**config.mk**
```make
export PLATFORM = ihp-sg13g2
export DESIGN_NAME = regfile_write_scheduler
export DESIGN_NICKNAME = d
export VERILOG_FILES = /design/src/rtl/regfile_write_scheduler_pkg.sv /design/src/rtl/regfile_write_scheduler_rr_arbiter.sv /design/src/rtl/regfile_write_scheduler.sv
export SDC_FILE = /design/constraint.sdc
export NUM_CORES = 1
export LEC_CHECK = 0
export BUFFER_PORTS_ARGS = -buffer_cell sg13g2_buf_2
export CAP_MARGIN = 5
export CORE_ASPECT_RATIO = 1.75
export CORE_MARGIN = 20
export CORE_UTILIZATION = 45
export CTS_CLUSTER_SIZE = 5
export DETAILED_ROUTE_END_ITERATION = 8
export PLACE_DENSITY = 0.79
export SLEW_MARGIN = 15
export SYNTH_ARGS = -nofsm -noshare
export SYNTH_HDL_FRONTEND = slang
export SYNTH_SLANG_ARGS = --single-unit
export TNS_END_PERCENT = 30
```
**constraint.sdc**
```tcl
create_clock -name clk -period 1.45 [get_ports clk]
set_input_delay 0.29 -clock clk [delete_from_list [all_inputs] [get_ports clk]]
set_output_delay 0.29 -clock clk [all_outputs]
set_load 0.03 [all_outputs]
```
**src/rtl/regfile_write_scheduler_pkg.sv**
```systemverilog
// Shared constants and helpers for the LITE-16 register-file write path.
package lite16_pkg;

    localparam int NREG = 16;
    localparam int DW   = 16;
    localparam int AW   = 4;

    // Requester slots on the write port
    localparam int REQ_EXE = 0;
    localparam int REQ_MEM = 1;
    localparam int REQ_DBG = 2;

    // One-hot decode of a register index
    function automatic logic [NREG-1:0] onehot(input logic [AW-1:0] idx);
        onehot      = '0;
        onehot[idx] = 1'b1;
    endfunction

endpackage

```
**src/rtl/regfile_write_scheduler_rr_arbiter.sv**
```systemverilog
// Round-robin grant over NREQ requesters. The search starts one past the
// last granted index, so the most recent winner has lowest priority.
module rr_arbiter #(
    parameter int NREQ = 3,
    parameter int PW   = (NREQ > 1) ? $clog2(NREQ) : 1
) (
    input  logic            clk,
    input  logic            rst,
    input  logic [NREQ-1:0] req_valid,
    output logic [NREQ-1:0] grant,
    output logic [PW-1:0]   grant_idx,
    output logic            grant_any
);

    logic [PW-1:0] ptr;
    int            cand;

    // First valid requester after ptr, wrapping; nothing granted during reset
    always_comb begin
        grant     = '0;
        grant_idx = '0;
        grant_any = 1'b0;
        cand      = 0;
        for (int k = 1; k <= NREQ; k++) begin
            cand = (int'(ptr) + k) % NREQ;
            if (rst && !grant_any && req_valid[cand]) begin
                grant[cand] = 1'b1;
                grant_idx   = PW'(cand);
                grant_any   = 1'b1;
            end
        end
    end

    // Pointer remembers the last winner; reset value makes requester 0 first
    always_ff @(posedge clk or negedge rst) begin
        if (!rst)
            ptr <= PW'(NREQ - 1);
        else if (grant_any)
            ptr <= grant_idx;
    end

endmodule

```
**src/rtl/regfile_write_scheduler.sv**
```systemverilog
// Owns the register-file write port: arbitrates writers, registers the
// data/one-hot enable pair, and keeps the pending-write scoreboard used
// for operand hazards and WAW reservation stalls.
module regfile_write_scheduler
    import lite16_pkg::*;
#(
    parameter int NREQ = 3
) (
    input  logic               clk,
    input  logic               rst,
    input  logic [NREQ-1:0]    req_valid,
    output logic [NREQ-1:0]    req_ready,
    input  logic [NREQ*AW-1:0] req_addr,
    input  logic [NREQ*DW-1:0] req_data,
    input  logic               rsv_valid,
    input  logic [AW-1:0]      rsv_addr,
    output logic               rsv_ready,
    input  logic [AW-1:0]      chk_a,
    input  logic [AW-1:0]      chk_b,
    input  logic               chk_valid,
    output logic               hazard,
    input  logic               flush,
    output logic [NREG-1:0]    wr_en,
    output logic [DW-1:0]      wr_data,
    output logic [NREG-1:0]    pending
);

    localparam int PW = (NREQ > 1) ? $clog2(NREQ) : 1;

    logic [PW-1:0]   grant_idx;
    logic            grant_any;
    logic [AW-1:0]   sel_addr;
    logic [DW-1:0]   sel_data;
    logic [NREG-1:0] pending_nxt;

    rr_arbiter #(.NREQ(NREQ), .PW(PW)) u_arb (
        .clk       (clk),
        .rst       (rst),
        .req_valid (req_valid),
        .grant     (req_ready),
        .grant_idx (grant_idx),
        .grant_any (grant_any)
    );

    // Route the winner's address and data to the output registers
    always_comb begin
        sel_addr = req_addr[int'(grant_idx)*AW +: AW];
        sel_data = req_data[int'(grant_idx)*DW +: DW];
    end

    // Reservation check sees only the current scoreboard, never a same-cycle clear
    assign rsv_ready = rsv_valid & ~pending[rsv_addr] & ~flush;
    assign hazard    = chk_valid & (pending[chk_a] | pending[chk_b]);

    // Next scoreboard: clear on the capture edge, set wins over clear, flush wins over all
    always_comb begin
        pending_nxt = (pending & ~wr_en) | (rsv_ready ? onehot(rsv_addr) : '0);
        if (flush)
            pending_nxt = '0;
    end

    // Write-port registers; data holds when idle so only the enable toggles
    always_ff @(posedge clk or negedge rst) begin
        if (!rst) begin
            wr_en   <= '0;
            wr_data <= '0;
        end else if (grant_any) begin
            wr_en   <= onehot(sel_addr);
            wr_data <= sel_data;
        end else begin
            wr_en   <= '0;
        end
    end

    // Scoreboard register
    always_ff @(posedge clk or negedge rst) begin
        if (!rst)
            pending <= '0;
        else
            pending <= pending_nxt;
    end

endmodule

```
==> key figures, run 1 <==
Global routing
  – Largest net degree at the start of global routing: 9
  – GR peak layer: Metal2
  – Via count of the first global-routing pass: between 2000 and 3000
  – Tot GR Track Use: 8.818%
  – Global routing Metal3 resource utilization: around 13%
  – Initial antenna violation count: 0
  – Grt Metal4 use: 0.06324%
  – Grt total ovfl: 0
  – Metal2 usage: between 20% and 30%
  – First-pass GRT wire length: roughly 21 mm

Power and ir drop
  – Part of the power in combinational logic: between 20% and 30%
  – Cell area power density: 465.8 nW/um^2
  – Maximum VDD drop: 3.095 mV
  – P_leak: between 300 and 400 nW
  – Sw Ratio: ~21%
  – Clock power share: roughly 17%
  – Sequential share of power: a little over three fifths
  – Net Switching: approximately 0.7 mW
  – Cell Int Power: between 2 and 3 mW

Yosys
  – Ys Warns: 1
  – Yosys reg bits: 50
  – Synth Area per Inst: roughly 18 um^2
  – Mapped Area: around 5100 um^2
  – Post-synthesis sequential area ratio: between 40% and 50%
  – Net Count, Synth: roughly 370
  – Yosys cell types: 23
  – Synth Instances: 286

Die
  – Initial core utilization: 46.91%
  – Core area: 10910 um^2
  – Die ar.: about 22000 um^2
  – Die height: 181.1 um
  – Cell Rows: 36
  – Chip width: approximately 120 um
  – I/O Pins: approximately 130
  – Tapcell count: 0

Cells and area
  – Most common cell after layout, fill and taps aside: buf_2
  – Commonest cells after routing, fill and taps aside: 138 x buf_2, 44 x buf_1, 39 x o21ai_1
  – Total Nets Final: around 540
  – Area growth from synthesis to layout: 34.26%
  – Share of layout cells above drive strength 1: between 30 and 40%
  – Core Util, Final: around 63%
  – Diodes inserted: 0

Worst setup path
  – WP data arrival: roughly 1.1 ns
  – Worst setup EP type: primary output
  – WP data required: roughly 1.2 ns
  – Max FO, Critical Path: 4
  – Critical Path Start Type: input port
  – Crit Path Class: input port to primary output
  – Reg2Reg Depth: 7

STA
  – Fin crit share: a little over nine tenths
  – Slew HR: about 86%
  – Endpoints failing setup: 0
  – Hold Vio Cnt, Final: 0
  – Setup slack after layout: ~0.054 ns
  – Pins over their fanout limit: 0
  – F_max: roughly 720 MHz
  – RSZ-0062 raised after global routing: true
  – Final Max Tran Viols: 0
  – Worst Tran Pin Value: 0.3513 ns
  – Crit path time final: ~1.4 ns
  – Skew final: 0.005425 ns

Routing
  – Vias per std cell: approximately 6.2
  – Post-DRT Antenna Nets: 0
  – Detailed Route WL: 14.00 mm
  – DR WL/cell: around 30 um
  – Via Count: approximately 3000
  – Initial drt markers: between 150 and 200
  – DRC violation count after routing: 0
  – Number of iterations in the first detailed-routing pass: 4

Clocking
  – TritonCTS clock tree: built
  – Worst-path clk slew: 0.05 ns
  – CTS max path bufs: 2
  – Clock sink count: 50
  – Clock Latency Late Sink: 0.23 ns
  – CTS Buf Count: 9
  – H-tree depth: 3
  – CTS root buf: buf_4

Place
  – Port buffer count: between 100 and 150
  – Post-DP HPWL: roughly 12 mm
  – Setup WS pre-CTS: -0.09975 ns
  – RD Place Congestion: roughly 0.62

Worst hold path
  – Min-delay worst type: input port to register
  – Hold Crit Depth: 2

Outcome
  – Status: finished, final reports clean

Flow run
  – Number of max-cap violations: 0
==> metal layers <==
metal | vias up | part of all wire, % | wire (um)
Metal5 | - | 0 | 0
Metal4 | 0 | 7.6 | 1059
Metal3 | 133 | 42 | 5915
Metal2 | 1308 | 50 | 7024
Metal1 | 1480 | - | -
==> area by class of cell <==
type	count	area, um^2
clock buffer	9	130.6
inverter	24	132.5
clock inverter	6	32.66
multi-input combinational	191	2417
fill	540	4039
sequential	50	2471
timing repair buffer	188	1686
==> critical path, cell delays in order <==
cell and delay [ns]:
buf_2 0.11, mux4_1 0.26, mux4_1 0.21, o21ai_1 0.09
inv_1 0.05, buf_4 0.09
==> cells in the mapped netlist (all sizes together) <==
master	n	area (um^2)
nor2b	20	185.1
mux4	15	571.5
a21o	2	25.40
a21oi	3	27.22
and3	2	25.40
inv	24	130.6
nand3b	4	50.80
nor2	18	130.6
and2	2	18.14
mux2	6	108.9
nand2	20	145.2
a22oi	17	184.4
a221oi	19	275.8
nor3	3	27.22
buf	21	154.2
or2	1	9.072
dfrbpq	50	2449
nand2b	2	18.14
nor4	10	108.9
and4	8	116.1
o21ai	39	353.8
==> kinds of logic (layout without fill, tap and decap cells) <==
logic type	Yosys count	count (layout)	share of synthesized area, %
buf+inv	45	227	5.568
flops	50	50	47.88
mux	21	21	13.30
compound gates	80	80	16.94
simple gates	90	90	16.31
==> sequential cells by signal, indices dropped and copies added, names as in the netlist <==
signal     flops
pending       16
u_arb.ptr      2
wr_data       16
wr_en         16
==> power groups by stage <==
stage               logic [mW]  clock network [mW]  registers, mW
floorplan                0.261                   0           2.12
global placement         0.603                   0           2.04
detailed placement       0.616                   0           2.04
CTS                      0.620               0.563           2.02
global route             0.697               0.617           2.02
finish                   0.644               0.538           2.02
==> per-stage QoR <==
stage / cell area, um^2 / TNS [ns] / std cells / hold slack (ns) / power [mW]
5_1_grt: 6869 / -0.04936 / 468 / 0.2095 / 3.334
6_report: 6869 / 0 / 468 / 0.2230 / 3.200
3_5_place_dp: 6555 / -1.268 / 445 / 0.2760 / 2.657
4_1_cts: 6739 / 0 / 461 / 0.2038 / 3.198
3_3_place_gp: 6555 / -0.2930 / 445 / 0.2716 / 2.642
2_1_floorplan: 5117 / -0.08873 / 286 / 0.3233 / 2.379
==> final timing paths <==
path	start	to	slack (ns)
worst max-delay path	chk_b[2]	hazard	0.05
worst min-delay path	flush	pending[1]	0.22
worst min register to register	wr_data[1]	wr_data[1]	0.29
min in group asynchronous	rst	wr_en[2]	0.51
worst max register to register	u_arb.ptr[0]	wr_en[7]	0.07
max in group asynchronous	rst	wr_en[10]	0.43
==> timing repair <==
item                                   4_1_cts  5_1_grt
setup endpoints to repair                    3       24
hold buffers                                 0        0
setup buffers                                1        7
endpoints found under the hold margin        0        0
resized for setup                            5       22
pin swaps                                    1        6
Note: power is estimated with default switching activity, not from simulation.
==> run 2: changes to the inputs <==
Settings changed: CORE_UTILIZATION 45 to 53, PLACE_DENSITY 0.79 to 0.88.
Clock period 1.45 ns to 1.7 ns, I/O delays scaled along.
==> run 2 against run 1 <==
- sequential share of layout area rose by 1.4 points
- worst hold slack improved by 0.054 ns
- clock skew fell by 0.00077 ns
- worst setup slack improved by 0.091 ns
- first-iteration DRC count rose by 51%
- clock-buffer cell count did not move
- final area fell by 4.6%
- critical path type is now register to primary output
==> key figures, run 2 (synthesized netlist as in run 1, its figures left out) <==
Global routing
  – Grt total ovfl: 0 (unchanged)
  – Initial antenna violation count: 0 (unchanged)
  – First-pass GRT wire length: 19.86 mm (-4.4%)
  – Tot GR Track Use: 9.599% (+0.78 points)
  – Largest net degree at the start of global routing: 9 (unchanged)
  – Via count of the first global-routing pass: 2701 (-3.7%)

Clocking
  – Clock Latency Late Sink: 0.23 ns (about the same)
  – CTS Buf Count: 9 (unchanged)
  – TritonCTS clock tree: built
  – Hold Buf Count CTS: 0 (unchanged)
  – Worst-path clk slew: 0.05 ns (about the same)
  – Clock sink count: 50 (unchanged)
  – CTS root buf: buf_4
  – H-tree depth: 3 (unchanged)
  – CTS max path bufs: 2 (unchanged)
  – CTS resizes: 0 (-5)
  – Post CTS Setup Buffer Count: 0 (-1)

Cells and area
  – Total Nets Final: 519 (-4.6%)
  – Top flop regs: pending: 16 flops, wr_data: 16 flops, wr_en: 16 flops
  – Commonest cells after routing, fill and taps aside: 135 x buf_2, 50 x dfrbpq_1, 39 x o21ai_1
  – Filler cells: 444 (-18%)
  – Share of layout cells above drive strength 1: 32.73% (-4.4 points)
  – Area of the multi-input gates: 2382 um^2 (-1.4%)
  – Fin area: 6554 um^2 (-4.6%)
  – Most common cell after layout, fill and taps aside: buf_2
  – Sequential Area: 2449 um^2 (-0.88%)
  – Post-Layout Cell Count: 443 (-5.3%)
  – Area growth from synthesis to layout: 28.09%
  – Diodes inserted: 0 (unchanged)

STA
  – Fin crit share: 91.47%
  – Worst Tran Pin Value: 0.3896 ns (+0.03832 ns)
  – Crit path time final: ~1.6 ns
  – Hold Vio Cnt, Final: 0 (unchanged)
  – RSZ-0062 raised after global routing: false
  – Endpoints failing setup: 0 (unchanged)
  – Skew final: 0.004658 ns (-0.0007662 ns)
  – TNS Setup: 0 ns (unchanged)
  – F_max: about 640 MHz
  – Slew HR: 84.46% (-1.5 points)
  – Pins over their fanout limit: 0 (unchanged)
  – Final Max Tran Viols: 0 (unchanged)
  – Setup slack after layout: 0.1450 ns (+0.09140 ns)

Die
  – Tapcell count: 0 (unchanged)
  – Cell Rows: 33 (-8.3%)
  – Die height: 170.0 um (-6.1%)
  – Die ar.: 19420 um^2 (-11%)
  – Core area: 9221 um^2 (-15%)
  – I/O Pins: 133 (unchanged)
  – Initial core utilization: 55.49% (+8.6 points)
  – Chip width: 114.3 um (-5.2%)

Worst setup path
  – R2R Path Start: u_arb.ptr[0]
  – Critical Path Start Type: register
  – Max FO, Critical Path: 8 (+4)
  – Worst setup EP type: primary output
  – WP data arrival: 1.21 ns (+0.10 ns)
  – Worst Setup SP: u_arb.ptr[0]
  – WP data required: 1.36 ns (+0.20 ns)
  – Crit Path Class: register to primary output

Place
  – Post-DP HPWL: 11.44 mm (-3.1%)
  – Placed Area: 6390 um^2 (-2.5%)
  – Setup WS pre-CTS: 0.07587 ns (+0.1756 ns)
  – RD Place Congestion: 0.6531 (+5.0%)
  – Port buffer count: 132 (unchanged)
  – Placed Cells: 428 (-3.8%)

Power and ir drop
  – Overall power: 2.676 mW (-16%)
  – Maximum VDD drop: 3.488 mV (+13%)
  – P_leak: 204.5 nW (-32%)
  – Cell area power density: 408.3 nW/um^2 (-12%)

Flow run
  – Number of max-cap violations: 0 (unchanged)

Worst hold path
  – Min-delay worst type: input port to register
  – Hold Crit Start: flush

Routing
  – DRC violation count after routing: 0 (unchanged)
  – Via Count: 2849 (-2.5%)
  – Number of iterations in the first detailed-routing pass: 4 (unchanged)
  – Detailed Route WL: 13.34 mm (-4.7%)
  – Vias per std cell: 6.431 (+3.0%)
  – Post-DRT Antenna Nets: 0 (unchanged)
  – DR WL/cell: 30.12 um (+0.69%)
  – Initial drt markers: 269 (+51%)

Outcome
  – Status: finished, final reports clean
==> run 2: cell count changes in the layout (fill, tap and decap cells not counted), moves of 2 or more <==
| cell | delta |
|---|---|
| buf_2 | -3 |
| mux2_1 | +3 |
| dfrbpq_1 | +12 |
| mux2_2 | -3 |
| buf_1 | -16 |
| buf_8 | -3 |
| nor4_1 | +2 |
| buf_4 | -3 |
| dfrbpq_2 | -12 |
| nor4_2 | -2 |
==> run 2: cell type report <==
type	count	area share [%]
clock buffers	9	1.993
clock inverters	6	0.4983
inverters	24	1.993
multi-input cells	191	36.35
flip-flops and latches	50	37.38
repair buffers	163	21.79
==> run 2: layer usage <==
layer | wire, um | up-vias | GRT usage, %
Metal1 | - | 1429 | -
Metal4 | 985 | 0 | 0.9033
Metal3 | 5596 | 157 | 13.58
Metal2 | 6761 | 1263 | 25.27
Metal5 | 0 | - | 0
==> run 2: critical path, cell delays in order (launching register included) <==
cell      delay, ns
dfrbpq_1       0.22
and2_1         0.12
a221oi_1       0.14
buf_2          0.16
buf_1          0.18
buf_2          0.16
==> run 2: path summary, 6_finish.rpt <==
check	end	slack, ns	cells after the start
min in group asynchronous	wr_data[6]	0.53	2
max in group asynchronous	pending[1]	0.49	5
hold / removal	pending[0]	0.28	2
hold reg to reg	wr_data[10]	0.29	2
setup / recovery	req_ready[1]	0.15	5
setup reg to reg	wr_en[3]	0.22	6
==> run 2: through the flow <==
step,utilization (%),hold WS (ns)
after CTS,71.07,0.2708
final,71.07,0.2775
after detailed placement,69.30,0.2759
after global placement,69.30,0.2727
after floorplan,-,0.3233
after global routing,71.07,0.2618
==> run 2: power by group <==
part	total (mW)	switching (mW)	internal (mW)
Sequential	1.72	0.0327	1.69
Combinational	0.502	0.290	0.212
Clock	0.455	0.249	0.206
Total	2.68	0.571	2.10
==> run 3: changes to the inputs <==
Settings changed: ABC_AREA set to 1, CORE_UTILIZATION 53 to 55, CTS_CLUSTER_SIZE 5 to 7, PLACE_DENSITY 0.88 to 0.89.
==> run 3 against run 2 <==
- the flow now finishes with violations (negative setup slack)
- register-to-register slack got worse by 0.24 ns
- utilization rose by 6.7 points
- highest routed layer is now Metal5
- synthesized cell count is 45% higher
- worst hold slack lost 0.023 ns
- sequential share of layout area fell by 4.8 points
- final area is 15% higher
- critical endpoint is now req_ready[2]
- critical path depth up 6
- sequential cell count unchanged
- worst setup slack lost 0.19 ns
- first-iteration DRC count rose by 30%
- sequential power rose by 22%
==> key figures, run 3 <==
Worst hold path
  – Min-delay worst type: input port to register

Yosys
  – XOR/XNOR share of the synthesized area: 0% (unchanged)
  – Mapped Area: 5539 um^2 (+8.3%)
  – Synth Instances: 414 (+45%)
  – Largest family of logic cells by synthesized area: simple AND/OR/NAND/NOR gates
  – Synth top area share: 44.23% (-3.7 points)
  – Largest cells by area after synthesis: dfrbpq_1 44%, nand2b_1 8.7%, a21oi_1 8.5%
  – Ys Warns: 1 (unchanged)
  – Post-synthesis sequential area ratio: 44.23% (-3.7 points)
  – Count leader, synth: nand2b_1
  – Synth Area per Inst: 13.38 um^2 (-25%)
  – Synth area leader: dfrbpq_1
  – Post-synthesis compound-gate area fraction: 17.11% (+0.17 points)
  – Yosys reg bits: 50 (unchanged)
  – Simple-Gate Fraction of Synth Area: 30.83% (+15 points)
  – Top FF cell, synth: dfrbpq_1
  – Yosys cell types: 24 (+4.3%)
  – Net Count, Synth: 494 (+35%)
  – Mux cell area share after synthesis: 0% (-13 points)
  – Post-synth top cells: 53 x nand2b_1, 52 x a21oi_1, 51 x nand3_1

Cells and area
  – Most common cell after layout, fill and taps aside: buf_2
  – Commonest cells after routing, fill and taps aside: 140 x buf_2, 53 x inv_1, 52 x a21oi_1
  – Total Nets Final: 683 (+32%)
  – Diodes inserted: 0 (unchanged)
  – Area growth from synthesis to layout: 36.06%
  – Sequential Area: 2455 um^2 (+0.22%)
  – Top flop regs: pending: 16 flops, wr_data: 16 flops, wr_en: 16 flops
  – Filler cells: 436 (-1.8%)
  – Share of layout cells above drive strength 1: 33.44% (+0.71 points)
  – Area of the multi-input gates: 2751 um^2 (+15%)
  – Fin area: 7537 um^2 (+15%)

Worst setup path
  – WP data required: 1.36 ns (about the same)
  – WP data arrival: 1.41 ns (+0.20 ns)
  – Worst setup EP type: primary output
  – Crit Path Class: register to primary output
  – Slowest stage delay, CP: 0.22 ns (about the same)
  – Critical Path Start Type: register
  – Crit path cell chain: nand2_2 > nand3_1 > nand3_1 > buf_1 > nor2_2 > nand2_2 > nand2_2 > nor2b_2 > inv_4 > buf_16 > buf_16
  – Max FO, Critical Path: 7 (-1)
  – Cell mode on critical path: nand2_2
  – Critical path's slowest cell: dfrbpq_2

Power and ir drop
  – Cell area power density: 668.0 nW/um^2 (+64%)
  – Part of the power in combinational logic: 49.2% (+31 points)
  – Sw Ratio: 35.83% (+14 points)
  – Maximum VDD drop: 9.322 mV (+170%)
  – Overall power: 5.035 mW (+88%)
  – Cell Int Power: 3.230 mW (+53%)
  – P_leak: 188.4 nW (-7.9%)
  – Net Switching: 1.804 mW (+220%)
  – Sequential share of power: 41.7% (-23 points)
  – Clock power share: 9.1% (-7.9 points)

STA
  – Skew final: 0.006578 ns (+0.001920 ns)
  – Fin crit share: 102.8% (+11 points)
  – Final Max Tran Viols: 0 (unchanged)
  – Worst Tran Pin Value: 0.3062 ns (-0.08342 ns)
  – Slew HR: 87.79% (+3.3 points)
  – RSZ-0062 raised after global routing: true
  – Hold Vio Cnt, Final: 0 (unchanged)
  – Endpoints failing setup: 6 (+6)
  – Pins over their fanout limit: 0 (unchanged)
  – Setup slack after layout: -0.04792 ns (-0.1930 ns)
  – F_max: 572.1 MHz (-11%)
  – Crit path time final: 1.748 ns (+0.1930 ns)

Routing
  – Vias per std cell: 6.254 (-2.8%)
  – Detailed Route WL: 16.55 mm (+24%)
  – DR WL/cell: 27.26 um (-9.5%)
  – DRC violation count after routing: 0 (unchanged)
  – Number of iterations in the first detailed-routing pass: 5 (+1)
  – Post-DRT Antenna Nets: 0 (unchanged)
  – Via Count: 3796 (+33%)
  – Initial drt markers: 350 (+30%)

Die
  – Cell Rows: 34 (+3.0%)
  – I/O Pins: 133 (unchanged)
  – Core area: 9685 um^2 (+5.0%)
  – Initial core utilization: 57.19% (+1.7 points)
  – Chip width: 115.9 um (+1.4%)
  – Die ar.: 20020 um^2 (+3.0%)
  – Die height: 172.8 um (+1.6%)
  – Tapcell count: 0 (unchanged)

Flow run
  – Number of max-cap violations: 0 (unchanged)

Clocking
  – TritonCTS clock tree: built
  – CTS root buf: buf_4
  – Clock sink count: 50 (unchanged)
  – Hold Buf Count CTS: 0 (unchanged)
  – H-tree depth: 3 (unchanged)
  – CTS max path bufs: 2 (unchanged)
  – CTS Buf Count: 9 (unchanged)
  – Clock Latency Late Sink: 0.23 ns (about the same)
  – Worst-path clk slew: 0.05 ns (about the same)

Global routing
  – Largest net degree at the start of global routing: 9 (unchanged)
  – Grt total ovfl: 0 (unchanged)
  – Via count of the first global-routing pass: 3286 (+22%)
  – Tot GR Track Use: 10.74% (+1.1 points)
  – First-pass GRT wire length: 23.47 mm (+18%)
  – Initial antenna violation count: 0 (unchanged)

Place
  – Placed Area: 6942 um^2 (+8.6%)
  – Post-DP HPWL: 12.91 mm (+13%)
  – Port buffer count: 132 (unchanged)
  – RD Place Congestion: 0.5852 (-10%)
  – Setup WS pre-CTS: -0.1319 ns (-0.2078 ns)

Outcome
  – Status: finished with violations
  – Failing checks: negative setup slack
run 3: changes by cell type in the layout (fill, tap and decap cells not counted), moves of 13 or more:
cell | previous run | this run
o21ai_1 | 39 | 13
inv_1 | 30 | 53
buf_1 | 28 | 41
a21oi_1 | 3 | 52
nand2b_1 | 2 | 51
nand3_1 | 0 | 51
nand2_2 | 0 | 13
mux4_1 | 15 | 0
a221oi_1 | 19 | 2
run 3: kinds of logic (layout without fill, tap and decap cells):
logic type | after synthesis | after routing
AOI/OAI and AO/OA | 97 | 97
buffers and inverters | 68 | 261
DFF | 50 | 50
and+or+nand+nor | 199 | 199
run 3: final timing paths:
kind	from	end	slack, ns	cells after the start
max	u_arb.ptr[1]	req_ready[2]	-0.05	11
min	flush	pending[6]	0.25	2
max reg2reg	u_arb.ptr[1]	wr_en[8]	-0.02	16
min reg2reg	wr_data[3]	wr_data[3]	0.30	2
max in group asynchronous	rst	wr_data[10]	0.82	3
min in group asynchronous	rst	u_arb.ptr[0]	0.36	1
run 3: critical path, delay by kind of cell, from the launching register on:
family,cells,cell delay [ns]
buf+inv,4,0.33
flops,1,0.22
simple gates,7,0.64
run 3: what timing repair did:
action | CTS | global route
pin swaps | 4 | 16
setup buffers | 10 | 14
resized for setup | 14 | 38
endpoints found under the setup margin | 6 | 36
run 3: cell type report:
type / instances / share of cell area [%]
multi-input cells: 296 / 36.49
clock buffers: 9 / 1.733
repair buffers: 194 / 24.84
inverters: 52 / 3.924
clock inverters: 6 / 0.4333
flip-flops and latches: 50 / 32.57
run 3: power groups by stage:
stage | clock (mW) | combinational [mW] | sequential [mW]
2_1_floorplan | 0 | 1.09 | 2.32
3_3_place_gp | 0 | 1.94 | 2.10
3_5_place_dp | 0 | 2.02 | 2.11
4_1_cts | 0.466 | 2.12 | 2.10
5_1_grt | 0.510 | 2.66 | 2.12
6_report | 0.458 | 2.48 | 2.10
run 3: metrics by stage:
step | cells | util [%] | TNS [ns] | hold WS, ns
3_5_place_dp | 569 | 71.67 | -2.624 | 0.2917
6_report | 607 | 77.82 | -0.1317 | 0.2549
4_1_cts | 594 | 74.77 | 0 | 0.2412
3_3_place_gp | 569 | 71.67 | 0 | 0.2846
5_1_grt | 607 | 77.82 | -2.739 | 0.2357
2_1_floorplan | 414 | - | 0 | 0.3219
run 3: routing by layer:
layer | global-route usage, % | wire length [um]
Metal2 | 34.38 | 9390
Metal3 | 11.74 | 5338
Metal4 | 0.5446 | 1815
Metal5 | 0 | 1
